## src/rtl/irq_csr_bank_if.sv

```systemverilog
// irq_csr_bank_if
//   Data-memory bus between the core (master) and the interrupt register
//   bank (slave).
//   wren/rden  single-cycle write/read strobes
//   addr       byte address
//   wdata      write data
//   wr_sel     combinational one-hot write select: CTRL[k] is bit k, PENDING is bit NUM_CH
//   rdata      registered read data, qualified by rvalid
//   rvalid     read-data strobe, one cycle after rden
//   addr_err   one-cycle pulse flagging an unmapped or misaligned access
interface irq_csr_bank_if #(
    parameter int ADDR_WIDTH = 32,
    parameter int NUM_CH     = 20
);
    logic                  wren;
    logic                  rden;
    logic [ADDR_WIDTH-1:0] addr;
    logic [31:0]           wdata;
    logic [NUM_CH:0]       wr_sel;
    logic [31:0]           rdata;
    logic                  rvalid;
    logic                  addr_err;

    modport master (
        output wren, rden, addr, wdata,
        input  wr_sel, rdata, rvalid, addr_err
    );

    modport slave (
        input  wren, rden, addr, wdata,
        output wr_sel, rdata, rvalid, addr_err
    );
endinterface

```

## src/rtl/irq_csr_bank.sv

```systemverilog
// irq_csr_bank
//   Memory-mapped interrupt register bank. It holds the per-channel CTRL
//   registers (bit0 EN, bit1 MODE: 0 = rising edge, 1 = level), a
//   write-1-to-clear PENDING register and a read-only CLAIM register that
//   reports the lowest enabled pending channel. Register k sits at byte
//   offset 4*k from BASE_ADDR, PENDING at 0x80 and CLAIM at 0x84.
//   Ports:
//     clk      clock, all state changes on the rising edge
//     rst_n    asynchronous active-low reset
//     bus      slave side of irq_csr_bank_if (strobes, address, data, wr_sel,
//              registered read-back, addr_err)
//     irq_src  interrupt sources, already synchronous to clk
//     irq_o    registered interrupt request, |(PENDING & EN)
module irq_csr_bank #(
    parameter int                    ADDR_WIDTH = 32,
    parameter logic [ADDR_WIDTH-1:0] BASE_ADDR  = 32'h0009_0000,
    parameter int                    NUM_CH     = 20
) (
    input  logic                 clk,
    input  logic                 rst_n,
    irq_csr_bank_if.slave        bus,
    input  logic [NUM_CH-1:0]    irq_src,
    output logic                 irq_o
);

    localparam logic [ADDR_WIDTH-1:0] PEND_OFS  = ADDR_WIDTH'(32'h80);
    localparam logic [ADDR_WIDTH-1:0] CLAIM_OFS = ADDR_WIDTH'(32'h84);

    logic [ADDR_WIDTH-1:0] offset;
    logic                  aligned;
    logic [NUM_CH-1:0]     ctrl_hit;
    logic                  pend_hit;
    logic                  claim_hit;
    logic                  mapped;
    logic [NUM_CH:0]       wr_sel;

    logic [NUM_CH-1:0]     en_q, en_d;
    logic [NUM_CH-1:0]     mode_q, mode_d;
    logic [NUM_CH-1:0]     pend_q, pend_d;
    logic [NUM_CH-1:0]     src_q, src_d;
    logic [31:0]           rdata_q, rdata_d;
    logic                  rvalid_q, rvalid_d;
    logic                  addr_err_q, addr_err_d;
    logic                  irq_q, irq_d;

    logic [NUM_CH-1:0]     active;
    logic                  claim_valid;
    logic [4:0]            claim_id;
    logic [NUM_CH-1:0]     w1c;
    logic [NUM_CH-1:0]     edge_set;
    logic [31:0]           pend_ext;
    logic [31:0]           rd_val;

    // Address decode. An address below BASE_ADDR wraps to a large offset and
    // therefore misses every register.
    always_comb begin
        offset  = bus.addr - BASE_ADDR;
        aligned = (bus.addr[1:0] == 2'b00);
        for (int k = 0; k < NUM_CH; k++) begin
            ctrl_hit[k] = aligned && (offset == ADDR_WIDTH'(4 * k));
        end
        pend_hit  = aligned && (offset == PEND_OFS);
        claim_hit = aligned && (offset == CLAIM_OFS);
        mapped    = (|ctrl_hit) | pend_hit | claim_hit;
    end

    // CLAIM is not writable, so it never appears in the write select.
    assign wr_sel     = bus.wren ? {pend_hit, ctrl_hit} : '0;
    assign bus.wr_sel = wr_sel;

    // Lowest-index enabled pending channel; scanning downward lets the lowest
    // index overwrite any higher one.
    always_comb begin
        active      = pend_q & en_q;
        claim_valid = 1'b0;
        claim_id    = '0;
        for (int k = NUM_CH - 1; k >= 0; k--) begin
            if (active[k]) begin
                claim_valid = 1'b1;
                claim_id    = 5'(k);
            end
        end
    end

    always_comb begin
        en_d   = en_q;
        mode_d = mode_q;
        for (int k = 0; k < NUM_CH; k++) begin
            if (wr_sel[k]) begin
                en_d[k]   = bus.wdata[0];
                mode_d[k] = bus.wdata[1];
            end
        end

        // Level channels track the source and ignore W1C; edge channels give
        // a new rising edge priority over a same-cycle clear. EN does not
        // gate capture.
        w1c      = wr_sel[NUM_CH] ? bus.wdata[NUM_CH-1:0] : '0;
        edge_set = irq_src & ~src_q;
        pend_d   = (mode_q & irq_src) | (~mode_q & ((pend_q & ~w1c) | edge_set));
        src_d    = irq_src;

        // Read-back uses current register state, so a same-cycle write is
        // not visible until the following read.
        pend_ext               = '0;
        pend_ext[NUM_CH-1:0]   = pend_q;
        rd_val                 = '0;
        for (int k = 0; k < NUM_CH; k++) begin
            if (ctrl_hit[k]) begin
                rd_val = {30'b0, mode_q[k], en_q[k]};
            end
        end
        if (pend_hit) begin
            rd_val = pend_ext;
        end
        if (claim_hit) begin
            rd_val = {claim_valid, 26'b0, claim_id};
        end

        rdata_d    = bus.rden ? rd_val : '0;
        rvalid_d   = bus.rden;
        addr_err_d = (bus.wren | bus.rden) & ~mapped;
        irq_d      = |active;
    end

    always_ff @(posedge clk or negedge rst_n) begin
        if (!rst_n) begin
            en_q       <= '0;
            mode_q     <= '0;
            pend_q     <= '0;
            src_q      <= '0;
            rdata_q    <= '0;
            rvalid_q   <= 1'b0;
            addr_err_q <= 1'b0;
            irq_q      <= 1'b0;
        end else begin
            en_q       <= en_d;
            mode_q     <= mode_d;
            pend_q     <= pend_d;
            src_q      <= src_d;
            rdata_q    <= rdata_d;
            rvalid_q   <= rvalid_d;
            addr_err_q <= addr_err_d;
            irq_q      <= irq_d;
        end
    end

    assign bus.rdata    = rdata_q;
    assign bus.rvalid   = rvalid_q;
    assign bus.addr_err = addr_err_q;
    assign irq_o        = irq_q;

endmodule

```

## src/flat_wrapper.sv

```systemverilog
// flat-port wrapper written by rule: the top's interface ports become plain ports
module irq_csr_bank_flat 
#(
    parameter int                    ADDR_WIDTH = 32,
    parameter logic [ADDR_WIDTH-1:0] BASE_ADDR  = 32'h0009_0000,
    parameter int                    NUM_CH     = 20
)
  (clk, rst_n, irq_src, irq_o, bus_wren, bus_rden, bus_addr, bus_wdata, bus_wr_sel, bus_rdata, bus_rvalid, bus_addr_err);
  irq_csr_bank_if #(.ADDR_WIDTH(ADDR_WIDTH), .NUM_CH(NUM_CH)) bus_i ();
  input  logic clk;
  input  logic rst_n;
  input  logic [NUM_CH-1:0] irq_src;
  output logic irq_o;
  input wire logic [$bits(bus_i.wren)-1:0] bus_wren;
  input wire logic [$bits(bus_i.rden)-1:0] bus_rden;
  input wire logic [$bits(bus_i.addr)-1:0] bus_addr;
  input wire logic [$bits(bus_i.wdata)-1:0] bus_wdata;
  output wire logic [$bits(bus_i.wr_sel)-1:0] bus_wr_sel;
  output wire logic [$bits(bus_i.rdata)-1:0] bus_rdata;
  output wire logic [$bits(bus_i.rvalid)-1:0] bus_rvalid;
  output wire logic [$bits(bus_i.addr_err)-1:0] bus_addr_err;
  assign bus_i.wren = bus_wren;
  assign bus_i.rden = bus_rden;
  assign bus_i.addr = bus_addr;
  assign bus_i.wdata = bus_wdata;
  assign bus_wr_sel = bus_i.wr_sel;
  assign bus_rdata = bus_i.rdata;
  assign bus_rvalid = bus_i.rvalid;
  assign bus_addr_err = bus_i.addr_err;
  irq_csr_bank #(.ADDR_WIDTH(ADDR_WIDTH), .BASE_ADDR(BASE_ADDR), .NUM_CH(NUM_CH)) u_core (.clk(clk), .rst_n(rst_n), .bus(bus_i), .irq_src(irq_src), .irq_o(irq_o));
endmodule
```

## config.mk

```make
export PLATFORM = ihp-sg13g2
export DESIGN_NAME = irq_csr_bank_flat
export DESIGN_NICKNAME = d
export VERILOG_FILES = /design/src/rtl/irq_csr_bank_if.sv /design/src/rtl/irq_csr_bank.sv /design/src/flat_wrapper.sv
export SDC_FILE = /design/constraint.sdc
export NUM_CORES = 1
export LEC_CHECK = 0
export BUFFER_PORTS_ARGS = -buffer_cell sg13g2_buf_2
export CORE_AREA = 25 25 158 161
export CTS_CLUSTER_SIZE = 7
export DETAILED_ROUTE_END_ITERATION = 10
export DIE_AREA = 0 0 183 186
export GPL_TIMING_DRIVEN = 0
export PLACE_DENSITY = 0.8
export SKIP_LAST_GASP = 1
export SLEW_MARGIN = 20
export SYNTH_ARGS = -nofsm -noshare
export SYNTH_HDL_FRONTEND = slang
export SYNTH_SLANG_ARGS = --single-unit
```

## constraint.sdc

```tcl
create_clock -name clk -period 3.11 [get_ports clk]
set_clock_uncertainty 0.05 [all_clocks]
set_input_delay 0.933 -clock clk [delete_from_list [all_inputs] [get_ports clk]]
set_output_delay 0.933 -clock clk [all_outputs]
set_load 0.005 [all_outputs]
```

; After elaboration in Yosys (flattened, before gate mapping)
; Cells that the tools add are included.
[classes]
bitwise = 15
eq_ne = 21
n_reduce_logical = 26
muxes = 65
add_sub_neg = 1
[op_table]
columns = op, count
row1 = "== test 32 x 6 -> 1 bit, second input constant", 8
row2 = "== test 32 x 5 -> 1 bit, second input constant", 4
row3 = "== test 32 x 7 -> 1 bit, second input constant", 4
row4 = bitwise AND 20 bit, 5
row5 = 2-to-1 mux 5 bit, 20
row6 = "== test 32 x 4 -> 1 bit, second input constant", 2
row7 = "== test 32 x 8 -> 1 bit, second input constant", 2
row8 = 2-to-1 mux 32 bit, 2
row9 = inverter 20 bit, 3
row10 = 2-to-1 mux 2 bit, 20
row11 = 2-to-1 mux 20 bit, 2
row12 = bitwise OR 20 bit, 2
row13 = OR reduction 20 bit, 2
row14 = "== test 32 x 3 -> 1 bit, second input constant", 1
row15 = zero test 32 bit, 1
row16 = "subtractor 32 x 20 -> 32 bit, second input constant", 1
row17 = logical AND 1 bit, 22
row18 = 2-to-1 mux 21 bit, 1
row19 = 2-to-1 mux 1 bit, 20
row20 = bitwise OR 1 bit, 3
row21 = zero test 2 bit, 1
row22 = bitwise AND 1 bit, 1
row23 = inverter 1 bit, 1
[word_totals]
reg_bits = 115
inputBits = 88
elab_cells = 174
output_inout_bits = 56

; Longest topological paths before layout
; Gate-level depths: netlist of the first run.
[logic_depth]
depth_word = 26
depth_mapped = 11
depth_no_buf = 7

; Worst setup path before layout of the first run
; No wires, ideal clock.
[synth_path]
path_type = input to output
start = input bus_addr[31]
end = output bus_wr_sel[20]
path_buffers = 3
path_slack_ns = 0.193
cell_stages = 8
required_time_ns = 2.127
arrival_time_ns = 1.934
path_cell_list = nor4_2 > nand3_1 > buf_4 > nor4_2 > and2_2 > and2_2 > buf_8 > buf_16
[synth_between]
elab_chain_cells = 4
[synth_lines]
columns = element, line
row1 = from (decl), flat_wrapper.sv:16  ; input wire logic [$bits(bus_i.addr)-1:0] bus_addr;
row2 = subtractor 32 x 20 -> 32 bit, irq_csr_bank.sv:57  ; offset = bus.addr - BASE_ADDR;
row3 = == test 32 x 8 -> 1 bit, irq_csr_bank.sv:62  ; pend_hit = aligned && (offset == PEND_OFS);
row4 = logical AND 1 bit, irq_csr_bank.sv:62
row5 = 2-to-1 mux 21 bit, irq_csr_bank.sv:68  ; assign wr_sel = bus.wren ? {pend_hit, ctrl_hit} : '0;
row6 = to (decl), flat_wrapper.sv:18  ; output wire logic [$bits(bus_i.wr_sel)-1:0] bus_wr_sel;
; No other way between the ends.

; Final worst setup path of the first run
[layout_path]
start = input bus_addr[28]
end = output bus_wr_sel[20]
; Same word-level chain as after synthesis.

==> metrics, run 1 <==
total power 2.597 mW; top cell type's share of synthesized area 54.35%; Pins Over Slew Limit 0; max cap viols 0; synthesized area 9375 µm²; Core Box Area 17530 µm²; WL Metal2 12040 µm; net count of the finished layout 774; Well Taps 0; CTS sink cnt 104; multi-input logic area 3870 µm²; die extent in x 183 µm; fin crit share 98.80%; total die area 34040 µm²; Remaining Overflow, GRT 0; Hold-fix buffers, CTS 0; PortBufs 117; #FFs+latches synth 104; number of antenna violations at the first check in global routing 0; HP Class register to register; number of DRC markers in iteration 0 290; DRT Pass-1 Iters 5; Mapped Cells 495; unique cell type count in the Yosys netlist 35; first-pass GRT wire length 32580 µm; final number of hold-violating endpoints 0; Synth Area per Inst 18.94 µm²; crit start category input pin; initial core utilization 53.49%; largest net degree at the start of global routing 17; Data required, critical path 2.13 ns; IO Count 144; Worst-path clk slew 0.04 ns; worst-margin pin slew 0.3242 ns; post-synth top area cell dfrbpq_1; DR WL Metal4 957 µm; fmax 325.4 MHz; CTS buffer count 17; Final setup viols 0; Tot GR Track Use 8.692%; top post-synthesis cells by area dfrbpq_1 (54%), mux2_1 (8.7%), nand2b_1 (4.6%); later-pin clock latency in the skew report 0.34 ns; n_diodes 0; DR DRC count 0; Root Buffer buf_4; drt total wl 22270 µm; Seq/Total Area, Yosys 54.35%; relative slew slack 87.07%; number of global-route vias before repair 4400; vias per cell 6.374; H-tree depth 4; failing checks fanout limit; Fillers 867; Vias 4411; crit path max fanout 6; fraction of layout cells with a size suffix above 1 27.75%; Clock Path Buffers 2; power per standard cell area 228.4 nW/µm²; status complete, but fails checks; Max VDD drop 3657 µV; RSZ-0062 raised after global routing yes; Die H 186 µm; max-fanout violation count 1; Register Area 5095 µm²; hpwl dp 17850 µm; CTS tree done; Leak 455.5 nW; Crit Path Class input pin to output pin; antenna violation net count after detailed routing 0; row count 35; RePlAce Congestion 0.5761; Ys Warns 1; area delta synth->final 21.29%; routed length on Metal3 9210 µm; min cycle time layout 3.073 ns; Hold WS 0.2422 ns; WP data arrival 2.09 ns; DR WL/cell 32.17 µm; CP Capture Type output pin
-- cell usage after synthesis --
library cell,n
nor2b_2,1
nor3_1,7
or2_1,4
nand2b_1,48
o21ai_1,12
inv_1,13
nor4_1,6
mux2_1,45
buf_1,26
nand3b_1,3
nor3_2,1
a21oi_1,17
and2_1,26
nor4_2,3
dfrbpq_1,104
buf_16,2
tielo,1
and2_2,3
or4_1,1
buf_4,2
buf_8,2
a21o_1,21
mux4_1,2
a22oi_1,16
nand2_1,25
a21oi_2,19
nor2_2,2
and3_1,2
buf_2,3
nor2_1,31
nand3_1,26
a221oi_1,4
or3_1,4
nor2b_1,5
nand4_1,8
-- worst paths after layout --
check,startpoint,end,slack [ns],cells past startpoint
worst max-delay path,bus_addr[28],bus_wr_sel[20],0.04,10
worst min-delay path,u_core.pend_q[7]$_DFF_PN0_,u_core.bus.rdata[7]$_DFF_PN0_,0.24,1
min in group asynchronous,rst_n,u_core.src_q[3]$_DFF_PN0_,1.06,3
worst max register to register,u_core.en_q[18]$_DFFE_PN0P_,u_core.bus.rdata[0]$_DFF_PN0_,1.88,7
max in group asynchronous,rst_n,u_core.en_q[14]$_DFFE_PN0P_,1.34,5
worst min register to register,u_core.pend_q[7]$_DFF_PN0_,u_core.bus.rdata[7]$_DFF_PN0_,0.24,1
-- placed cells by master, fill, tap and decap left out, drive strengths merged, types with 11 or more instances in the layout --
cell / n
inv: 21
a21o: 21
nand2: 25
nor2: 33
nand3: 26
buf: 214
o21ai: 12
tielo: 11
nand2b: 48
and2: 29
dfrbpq: 104
mux2: 45
a21oi: 36
a22oi: 16
-- through the flow --
stage | TNS, ns | cell area, µm² | worst slack (ns) | util (%) | cells
floorplan | 0 | 9448 | 0.1926 | - | 505
global placement | -0.3454 | 10510 | -0.1027 | 59.96 | 622
detailed placement | -1.163 | 10730 | -0.1318 | 61.20 | 652
global route | -0.04637 | 11370 | -0.02171 | 64.88 | 692
finish | 0 | 11370 | 0.03718 | 64.88 | 692
CTS | -0.01420 | 11240 | -0.01420 | 64.12 | 681
-- registers in the layout, summed over array words and instances (netlist names) --
register,cells
u_core.bus.addr_err,1
u_core.bus.rdata,21
u_core.bus.rvalid,1
u_core.en_q,20
u_core.irq_o,1
u_core.mode_q,20
u_core.pend_q,20
u_core.src_q,20
-- timing repair --
item / 4_1_cts / 5_1_grt
setup endpoints to repair: 13 / 10
setup buffers: 4 / 11
gates resized for setup: 13 / 10
pin swaps: 2 / 9
cloned: 0 / 0
-- where the power goes --
| part | internal [mW] | total, mW | switching, mW |
|---|---|---|---|
| Sequential | 1.77 | 1.77 | 0.00259 |
| Clock | 0.396 | 0.722 | 0.325 |
| Combinational | 0.0430 | 0.101 | 0.0581 |
| Total | 2.21 | 2.60 | 0.386 |
-- layer usage --
| metal | up-vias | GRT usage, % | share of wire, % |
|---|---|---|---|
| Metal1 | 2179 | - | - |
| Metal2 | 2066 | 22.75 | 54 |
| Metal3 | 161 | 13.07 | 41 |
| Metal4 | 5 | 0.1338 | 4.3 |
| Metal5 | - | 0 | 0.27 |
-- cell families after synthesis --
group / Yosys count / synth area share [%]
other: 1 / 0.07742
multiplexers: 47 / 9.523
buffers and inverters: 48 / 4.839
AO/OA/AOI/OAI: 89 / 11.06
AND/OR/NAND/NOR: 206 / 20.15
flip-flops: 104 / 54.35
-- final cells by class --
type                            count  area share (%)
Buffer                             35           3.590
Clock buffer                       17           3.447
Clock inverter                      8          0.3830
Inverter                           13          0.6223
Multi-Input combinational cell    342           34.04
Sequential cell                   104           44.81
Tie cell                           11          0.7021
Timing Repair Buffer              162           12.41
-- worst max-delay path: stages --
cell     delay (ns)
buf_2          0.06
nor4_2         0.21
nand3_1        0.12
buf_4          0.12
nor4_2         0.15
and2_2         0.16
and2_2         0.12
buf_8          0.08
buf_16         0.07
buf_8          0.06
No activity file was read; power rests on OpenSTA's default activity.
==> run 2, diff against run 1 <==
--- a/config.mk
+++ b/config.mk
@@ -6,10 +6,10 @@
 export NUM_CORES = 1
 export LEC_CHECK = 0
 export BUFFER_PORTS_ARGS = -buffer_cell sg13g2_buf_2
-export CORE_AREA = 25 25 158 161
+export CORE_AREA = 25 25 152 168
 export CTS_CLUSTER_SIZE = 7
 export DETAILED_ROUTE_END_ITERATION = 10
-export DIE_AREA = 0 0 183 186
+export DIE_AREA = 0 0 177 193
 export GPL_TIMING_DRIVEN = 0
 export PLACE_DENSITY = 0.8
 export SKIP_LAST_GASP = 1
==> run 2 against run 1 <==
  * The flow still finishes with violations (fanout limit)
  * Largest cell class unchanged
  * Setup slack better by 0.018 ns
  * Cell count rose by 0.43%
  * Sequential share of layout area shrank 1.5 points
  * Critical endpoint unchanged
  * Highest routed layer unchanged
  * Sequential power is essentially flat
==> metrics, run 2 (same netlist as run 1, synthesis figures left out) <==
status complete, but fails checks; failing checks fanout limit; worst hold path endpoint u_core.bus.rdata[7]$_DFF_PN0_; max-fanout violation count 1 (unchanged); most common cell after layout, fill and taps aside buf_2; CP Capture Type output pin; power per standard cell area 259.2 nW/µm² (+14%); DR DRC count 0 (unchanged); routed length on Metal3 9042 µm (-1.8%); CTS tree done; max reg flops 21 (unchanged); initial core utilization 53.10% (-0.39 points); reg2reg setup slack 1.86 ns (-0.02 ns); most frequent cells in the layout buf_2 (123), dfrbpq_1 (104), buf_1 (66); final number of hold-violating endpoints 0 (unchanged); DR WL Metal4 1173 µm (+23%); RR Endpoint u_core.bus.rdata[0]$_DFF_PN0_; HP Class register to register; drt total wl 22430 µm (+0.75%); Max VDD drop 6522 µV (+78%); Hold-fix buffers, CTS 0 (unchanged); worst-margin pin slew 0.3226 ns (-0.001582 ns); RSZ-0062 raised after global routing yes; number of antenna violations at the first check in global routing 0 (unchanged); Hold WS 0.2478 ns (+0.005568 ns); PortBufs 117 (unchanged); Clock Path Buffers 2 (unchanged); row count 37 (+5.7%); total die area 34160 µm² (+0.36%); Final setup viols 0 (unchanged); die extent in x 177 µm (-3.3%); fmax 327.4 MHz (+0.60%); WL Metal2 12200 µm (+1.3%); Vias 4423 (+0.27%); Crit Path Class input pin to output pin; dpl cell area 10730 µm² (unchanged); relative slew slack 87.14% (about the same); Well Taps 0 (unchanged); largest net degree at the start of global routing 17 (unchanged); hpwl dp 17870 µm (+0.13%); WP data arrival 2.07 ns (-0.02 ns); max cap viols 0 (unchanged); fin crit share 98.21% (-0.59 points); H-tree depth 4 (unchanged); IO Count 144 (unchanged); Worst R2R Path Depth 7 (unchanged); design area 11760 µm² (+3.4%); Reg2Reg Launch Point u_core.pend_q[18]$_DFF_PN0_; DRT Pass-1 Iters 4 (-1); min cycle time layout 3.054 ns (-0.01839 ns); n_diodes 0 (unchanged); CTS buffer count 17 (unchanged); antenna violation net count after detailed routing 0 (unchanged); Root Buffer buf_8; Remaining Overflow, GRT 0 (unchanged); DR WL/cell 32.27 µm (+0.31%); vias per cell 6.364 (-0.16%); crit start category input pin; number of global-route vias before repair 4385 (-0.34%); Tot GR Track Use 8.775% (+0.083 points); CTS sink cnt 104 (unchanged); Data required, critical path 2.13 ns (about the same); Die H 193 µm (+3.8%); number of DRC markers in iteration 0 289 (-0.34%); Worst-path clk slew 0.03 ns (about the same); Pins Over Slew Limit 0 (unchanged); net count of the finished layout 777 (+0.39%); Leak 457.8 nW (+0.51%); area delta synth->final 25.39%; hold depth 1 (unchanged); later-pin clock latency in the skew report 0.30 ns (-0.04 ns); crit path max fanout 5 (-1); Core Box Area 17660 µm² (+0.73%); fraction of layout cells with a size suffix above 1 27.48% (-0.26 points); RePlAce Congestion 0.5555 (-3.6%); first-pass GRT wire length 32620 µm (+0.11%); HP Start u_core.pend_q[7]$_DFF_PN0_
-- run 2: repair_timing --
action / CTS / global route
pin swaps: 2 / 7
setup endpoints to repair: 13 / 12
gates resized for setup: 12 / 12
endpoints found under the hold margin: 0 / 0
setup buffers: 5 / 13
-- run 2: how the worst max path moves through the flow --
stage / slack [ns] / to / start / depth (start not counted)
floorplan: 0.19 / bus_wr_sel[20] / bus_addr[31] / 8
global route: -0.03 / bus_wr_sel[15] / bus_addr[28] / 8
finish: 0.06 / bus_wr_sel[20] / bus_addr[28] / 10
CTS: 0.003 / bus_wr_sel[20] / bus_addr[0] / 10
detailed placement: -0.15 / bus_wr_sel[2] / bus_addr[0] / 10
global placement: -0.11 / bus_wr_sel[20] / bus_addr[10] / 10
-- run 2: routing by layer --
metal / share of wire, % / global-route usage (%) / vias up
Metal1: - / - / 2188
Metal2: 54 / 23.20 / 2055
Metal3: 40 / 12.84 / 178
Metal4: 5.2 / 0.3179 / 2
Metal5: 0.080 / 0 / -
-- run 2: cell type report --
type,instances,area [µm²]
Timing Repair Buffer,165,1430
Clock inverter,8,43.55
Inverter,13,70.76
Buffer,35,413.7
Multi-Input combinational cell,342,3874
Sequential cell,104,5095
Fill cell,826,5900
Tie cell,11,79.83
Clock buffer,17,749.3
-- run 2: critical path: stages --
cell and delay, ns:
buf_2 0.06, nor4_2 0.22, nand3_1 0.13, buf_4 0.11, nor4_2 0.15, and2_2 0.15, and2_2 0.11, buf_8 0.07
buf_16 0.06, buf_8 0.06
-- run 2: report_power, final --
group / total (mW) / switching [mW] / internal, mW
combinational: 0.102 / 0.0585 / 0.0434
sequential: 1.78 / 0.00274 / 1.78
clock: 1.17 / 0.390 / 0.777
-- run 2: through the flow --
step | std cells | TNS [ns] | power [mW] | worst slack (ns) | util, %
CTS | 682 | 0 | 3.059 | 0.003021 | 65.69
floorplan | 505 | 0 | 1.822 | 0.1926 | -
detailed placement | 652 | -1.308 | 1.891 | -0.1547 | 60.75
global placement | 622 | -0.3805 | 1.882 | -0.1071 | 59.52
finish | 695 | 0 | 3.047 | 0.05557 | 66.58
global route | 695 | -0.2115 | 3.123 | -0.03356 | 66.58
==> run 3, diff against run 2 <==
--- a/config.mk
+++ b/config.mk
@@ -5,11 +5,12 @@
 export SDC_FILE = /design/constraint.sdc
 export NUM_CORES = 1
 export LEC_CHECK = 0
+export ABC_AREA = 1
 export BUFFER_PORTS_ARGS = -buffer_cell sg13g2_buf_2
-export CORE_AREA = 25 25 152 168
+export CORE_AREA = 25 25 151 167
 export CTS_CLUSTER_SIZE = 7
 export DETAILED_ROUTE_END_ITERATION = 10
-export DIE_AREA = 0 0 177 193
+export DIE_AREA = 0 0 176 192
 export GPL_TIMING_DRIVEN = 0
 export PLACE_DENSITY = 0.8
 export SKIP_LAST_GASP = 1
==> run 3 against run 2 <==
  * The flow still finishes with violations (fanout limit)
  * Critical path depth up 4
  * Count of clock-buffer cells in the layout unchanged
  * Sequential share of layout area up 1.0 points
  * Sequential power about the same
  * Combinational power down 6%
  * Total power down 0.49%
  * Maximum frequency up 0.63%
  * Area after synthesis down 1.7%
  * Register-to-register slack worse by 0.26 ns
==> metrics, run 3 <==
max reg flops 21 (unchanged); most frequent cells in the layout buf_2 (120), nand2_1 (119), dfrbpq_1 (104); later-pin clock latency in the skew report 0.30 ns (about the same); dpl ws -0.4833 ns (-0.3286 ns); number of global-route vias before repair 4504 (+2.7%); HP Class register to register; non-filler instance count after layout 758 (+9.1%); Post-synth top cells nand2_1 (119), dfrbpq_1 (104), inv_1 (68); first-pass GRT wire length 31730 µm (-2.7%); Well Taps 0 (unchanged); Ys Warns 1 (unchanged); Leak 460.4 nW (+0.57%); Fillers 866 (+4.8%); WP data arrival 2.05 ns (-0.02 ns); DRT Pass-1 Iters 4 (unchanged); HP Start u_core.pend_q[14]$_DFF_PN0_; Pins Over Slew Limit 0 (unchanged); failing checks fanout limit; multi-input logic area 3413 µm² (-12%); max-fanout violation count 1 (unchanged); number of DRC markers in iteration 0 332 (+15%); DR WL/cell 27.97 µm (-13%); fraction of layout cells with a size suffix above 1 27.97% (+0.49 points); total die area 33790 µm² (-1.1%); Root Buffer buf_8; synthesized area 9219 µm² (-1.7%); fmax 329.4 MHz (+0.63%); DR DRC count 0 (unchanged); initial core utilization 52.61% (-0.48 points); H-tree depth 4 (unchanged); Vias 4483 (+1.4%); relative slew slack 89.32% (+2.2 points); Hold-fix buffers, CTS 0 (unchanged); Clock Path Buffers 2 (unchanged); Crit Path Class input pin to output pin; Final setup viols 0 (unchanged); placed cells 729 (+12%); IO Count 144 (unchanged); Combinational Power Share 3.2% (about the same); Worst-path clk slew 0.03 ns (about the same); net count of the finished layout 840 (+8.1%); RSZ-0062 raised after global routing yes; final number of hold-violating endpoints 0 (unchanged); die extent in x 176 µm (-0.56%); Register Area 5095 µm² (unchanged); CTS buffer count 17 (unchanged); area delta synth->final 24.56%; unique cell type count in the Yosys netlist 34 (-2.9%); drt total wl 21200 µm (-5.5%); Reg2Reg Launch Point u_core.pend_q[19]$_DFF_PN0_; Int Pwr 2.589 mW (-0.28%); max cap viols 0 (unchanged); PortBufs 119 (+1.7%); dominant synthesized flop cell dfrbpq_1; Mapped Cells 574 (+16%); fin crit share 97.60% (-0.61 points); #FFs+latches synth 104 (unchanged); worst-margin pin slew 0.2679 ns (-0.05468 ns); RePlAce Congestion 0.5921 (+6.6%); Max VDD drop 4596 µV (-30%); CTS tree done; n_diodes 0 (unchanged); row count 37 (unchanged); top-count cell post-synth nand2_1; crit path launch bus_addr[29]; number of antenna violations at the first check in global routing 0 (unchanged); Clk network pwr share 38.3% (about the same); status complete, but fails checks; sequential power share 58.6% (+0.3 points); power per standard cell area 264.1 nW/µm² (+1.9%); Remaining Overflow, GRT 0 (unchanged); most common cell after layout, fill and taps aside buf_2; CTS sink cnt 104 (unchanged); Seq/Total Area, Yosys 55.27% (+0.92 points); crit path max fanout 4 (-1); hpwl dp 17290 µm (-3.3%); Core Box Area 17520 µm² (-0.76%); CP Capture Type output pin; top cell type's share of synthesized area 55.27% (+0.92 points); Net Sw Power 0.4431 mW (-1.7%); antenna violation net count after detailed routing 0 (unchanged); Hold WS 0.2359 ns (-0.01191 ns); largest net degree at the start of global routing 17 (unchanged); final setup margin 0.07463 ns (+0.01906 ns); min cycle time layout 3.035 ns (-0.01906 ns); crit start category input pin; Die H 192 µm (-0.52%); Data required, critical path 2.13 ns (about the same); switch share 14.61% (-0.18 points); Tot GR Track Use 8.524% (-0.25 points); post-synth top area cell dfrbpq_1; top post-synthesis cells by area dfrbpq_1 (55%), nand2_1 (9.4%), o21ai_1 (5.1%); fin util 65.54% (-1.0 points); Synth Area per Inst 16.06 µm² (-15%); design area 11480 µm² (-2.3%); vias per cell 5.914 (-7.1%); dpl cell area 10560 µm² (-1.6%)
-- run 3: cell types whose count changed after synthesis, sizes merged, moves of 14 or more --
| cell | delta |
|---|---|
| nor2 | +31 |
| o21ai | +40 |
| a21o | -20 |
| and2 | -25 |
| nand3 | -17 |
| buf | -14 |
| mux2 | -30 |
| nand2 | +112 |
| nand2b | -47 |
| inv | +71 |
| a21oi | -32 |
-- run 3: path summary, 6_finish.rpt --
check	depth (start not counted)	to	slack (ns)
worst min-delay path	1	u_core.bus.rdata[14]$_DFF_PN0_	0.24
max in group asynchronous	4	u_core.en_q[19]$_DFFE_PN0P_	1.39
worst max-delay path	14	bus_wr_sel[8]	0.07
worst max register to register	22	u_core.bus.rdata[0]$_DFF_PN0_	1.60
min in group asynchronous	2	u_core.src_q[4]$_DFF_PN0_	0.99
worst min register to register	1	u_core.bus.rdata[14]$_DFF_PN0_	0.24
-- run 3: what timing repair did --
item | in CTS | in global routing
endpoints found under the setup margin | 1 | 8
pin swaps | 6 | 1
setup buffers | 4 | 0
resized for setup | 11 | 1
-- run 3: stage by stage --
step | TNS, ns | power [mW]
after global routing | -0.1484 | 3.099
after floorplan | 0 | 1.817
final | 0 | 3.032
after global placement | 0 | 1.875
after detailed placement | -0.4833 | 1.884
after CTS | 0 | 3.041
-- run 3: logic make-up after synthesis --
kind of cell	Yosys count	share of synthesized area, %
buffers and inverters	105	7.755
multiplexers	15	2.952
AO/OA/AOI/OAI	77	8.141
other	1	0.07873
flip-flops	104	55.27
AND/OR/NAND/NOR	272	25.80
-- run 3: worst max-delay path: stages --
cell and delay [ns]:
buf_2 0.06, nor2_2 0.05, nand3b_1 0.10, nor2_2 0.08, nand2_2 0.06, inv_4 0.04
nand2_2 0.05, buf_1 0.10, nor2_1 0.10, inv_2 0.06, nor2_1 0.12, inv_1 0.08
nor2_2 0.09, buf_2 0.12
-- run 3: final cells by class --
class,count,share of cell area (%)
repair buffers,149,12.09
plain buffers,21,1.959
clock inverters,8,0.3792
clock buffers,17,6.526
multi-input cells,364,29.72
tie cells,11,0.6952
flip-flops and latches,104,44.37
inverters,84,4.266
-- run 3: power groups by stage --
stage	logic [mW]	clock network [mW]	registers [mW]
2_1_floorplan	0.0255	0	1.79
3_3_place_gp	0.0816	0	1.79
3_5_place_dp	0.0932	0	1.79
4_1_cts	0.0942	1.17	1.78
5_1_grt	0.105	1.22	1.78
6_report	0.0959	1.16	1.78
-- run 3: metal layers --
layer | share of wire (%) | global-route usage [%] | wire length [µm]
Metal2 | 51 | 21.80 | 10880
Metal3 | 43 | 13.04 | 9170
Metal5 | 0.11 | 0 | 24
Metal4 | 5.3 | 0.2934 | 1120
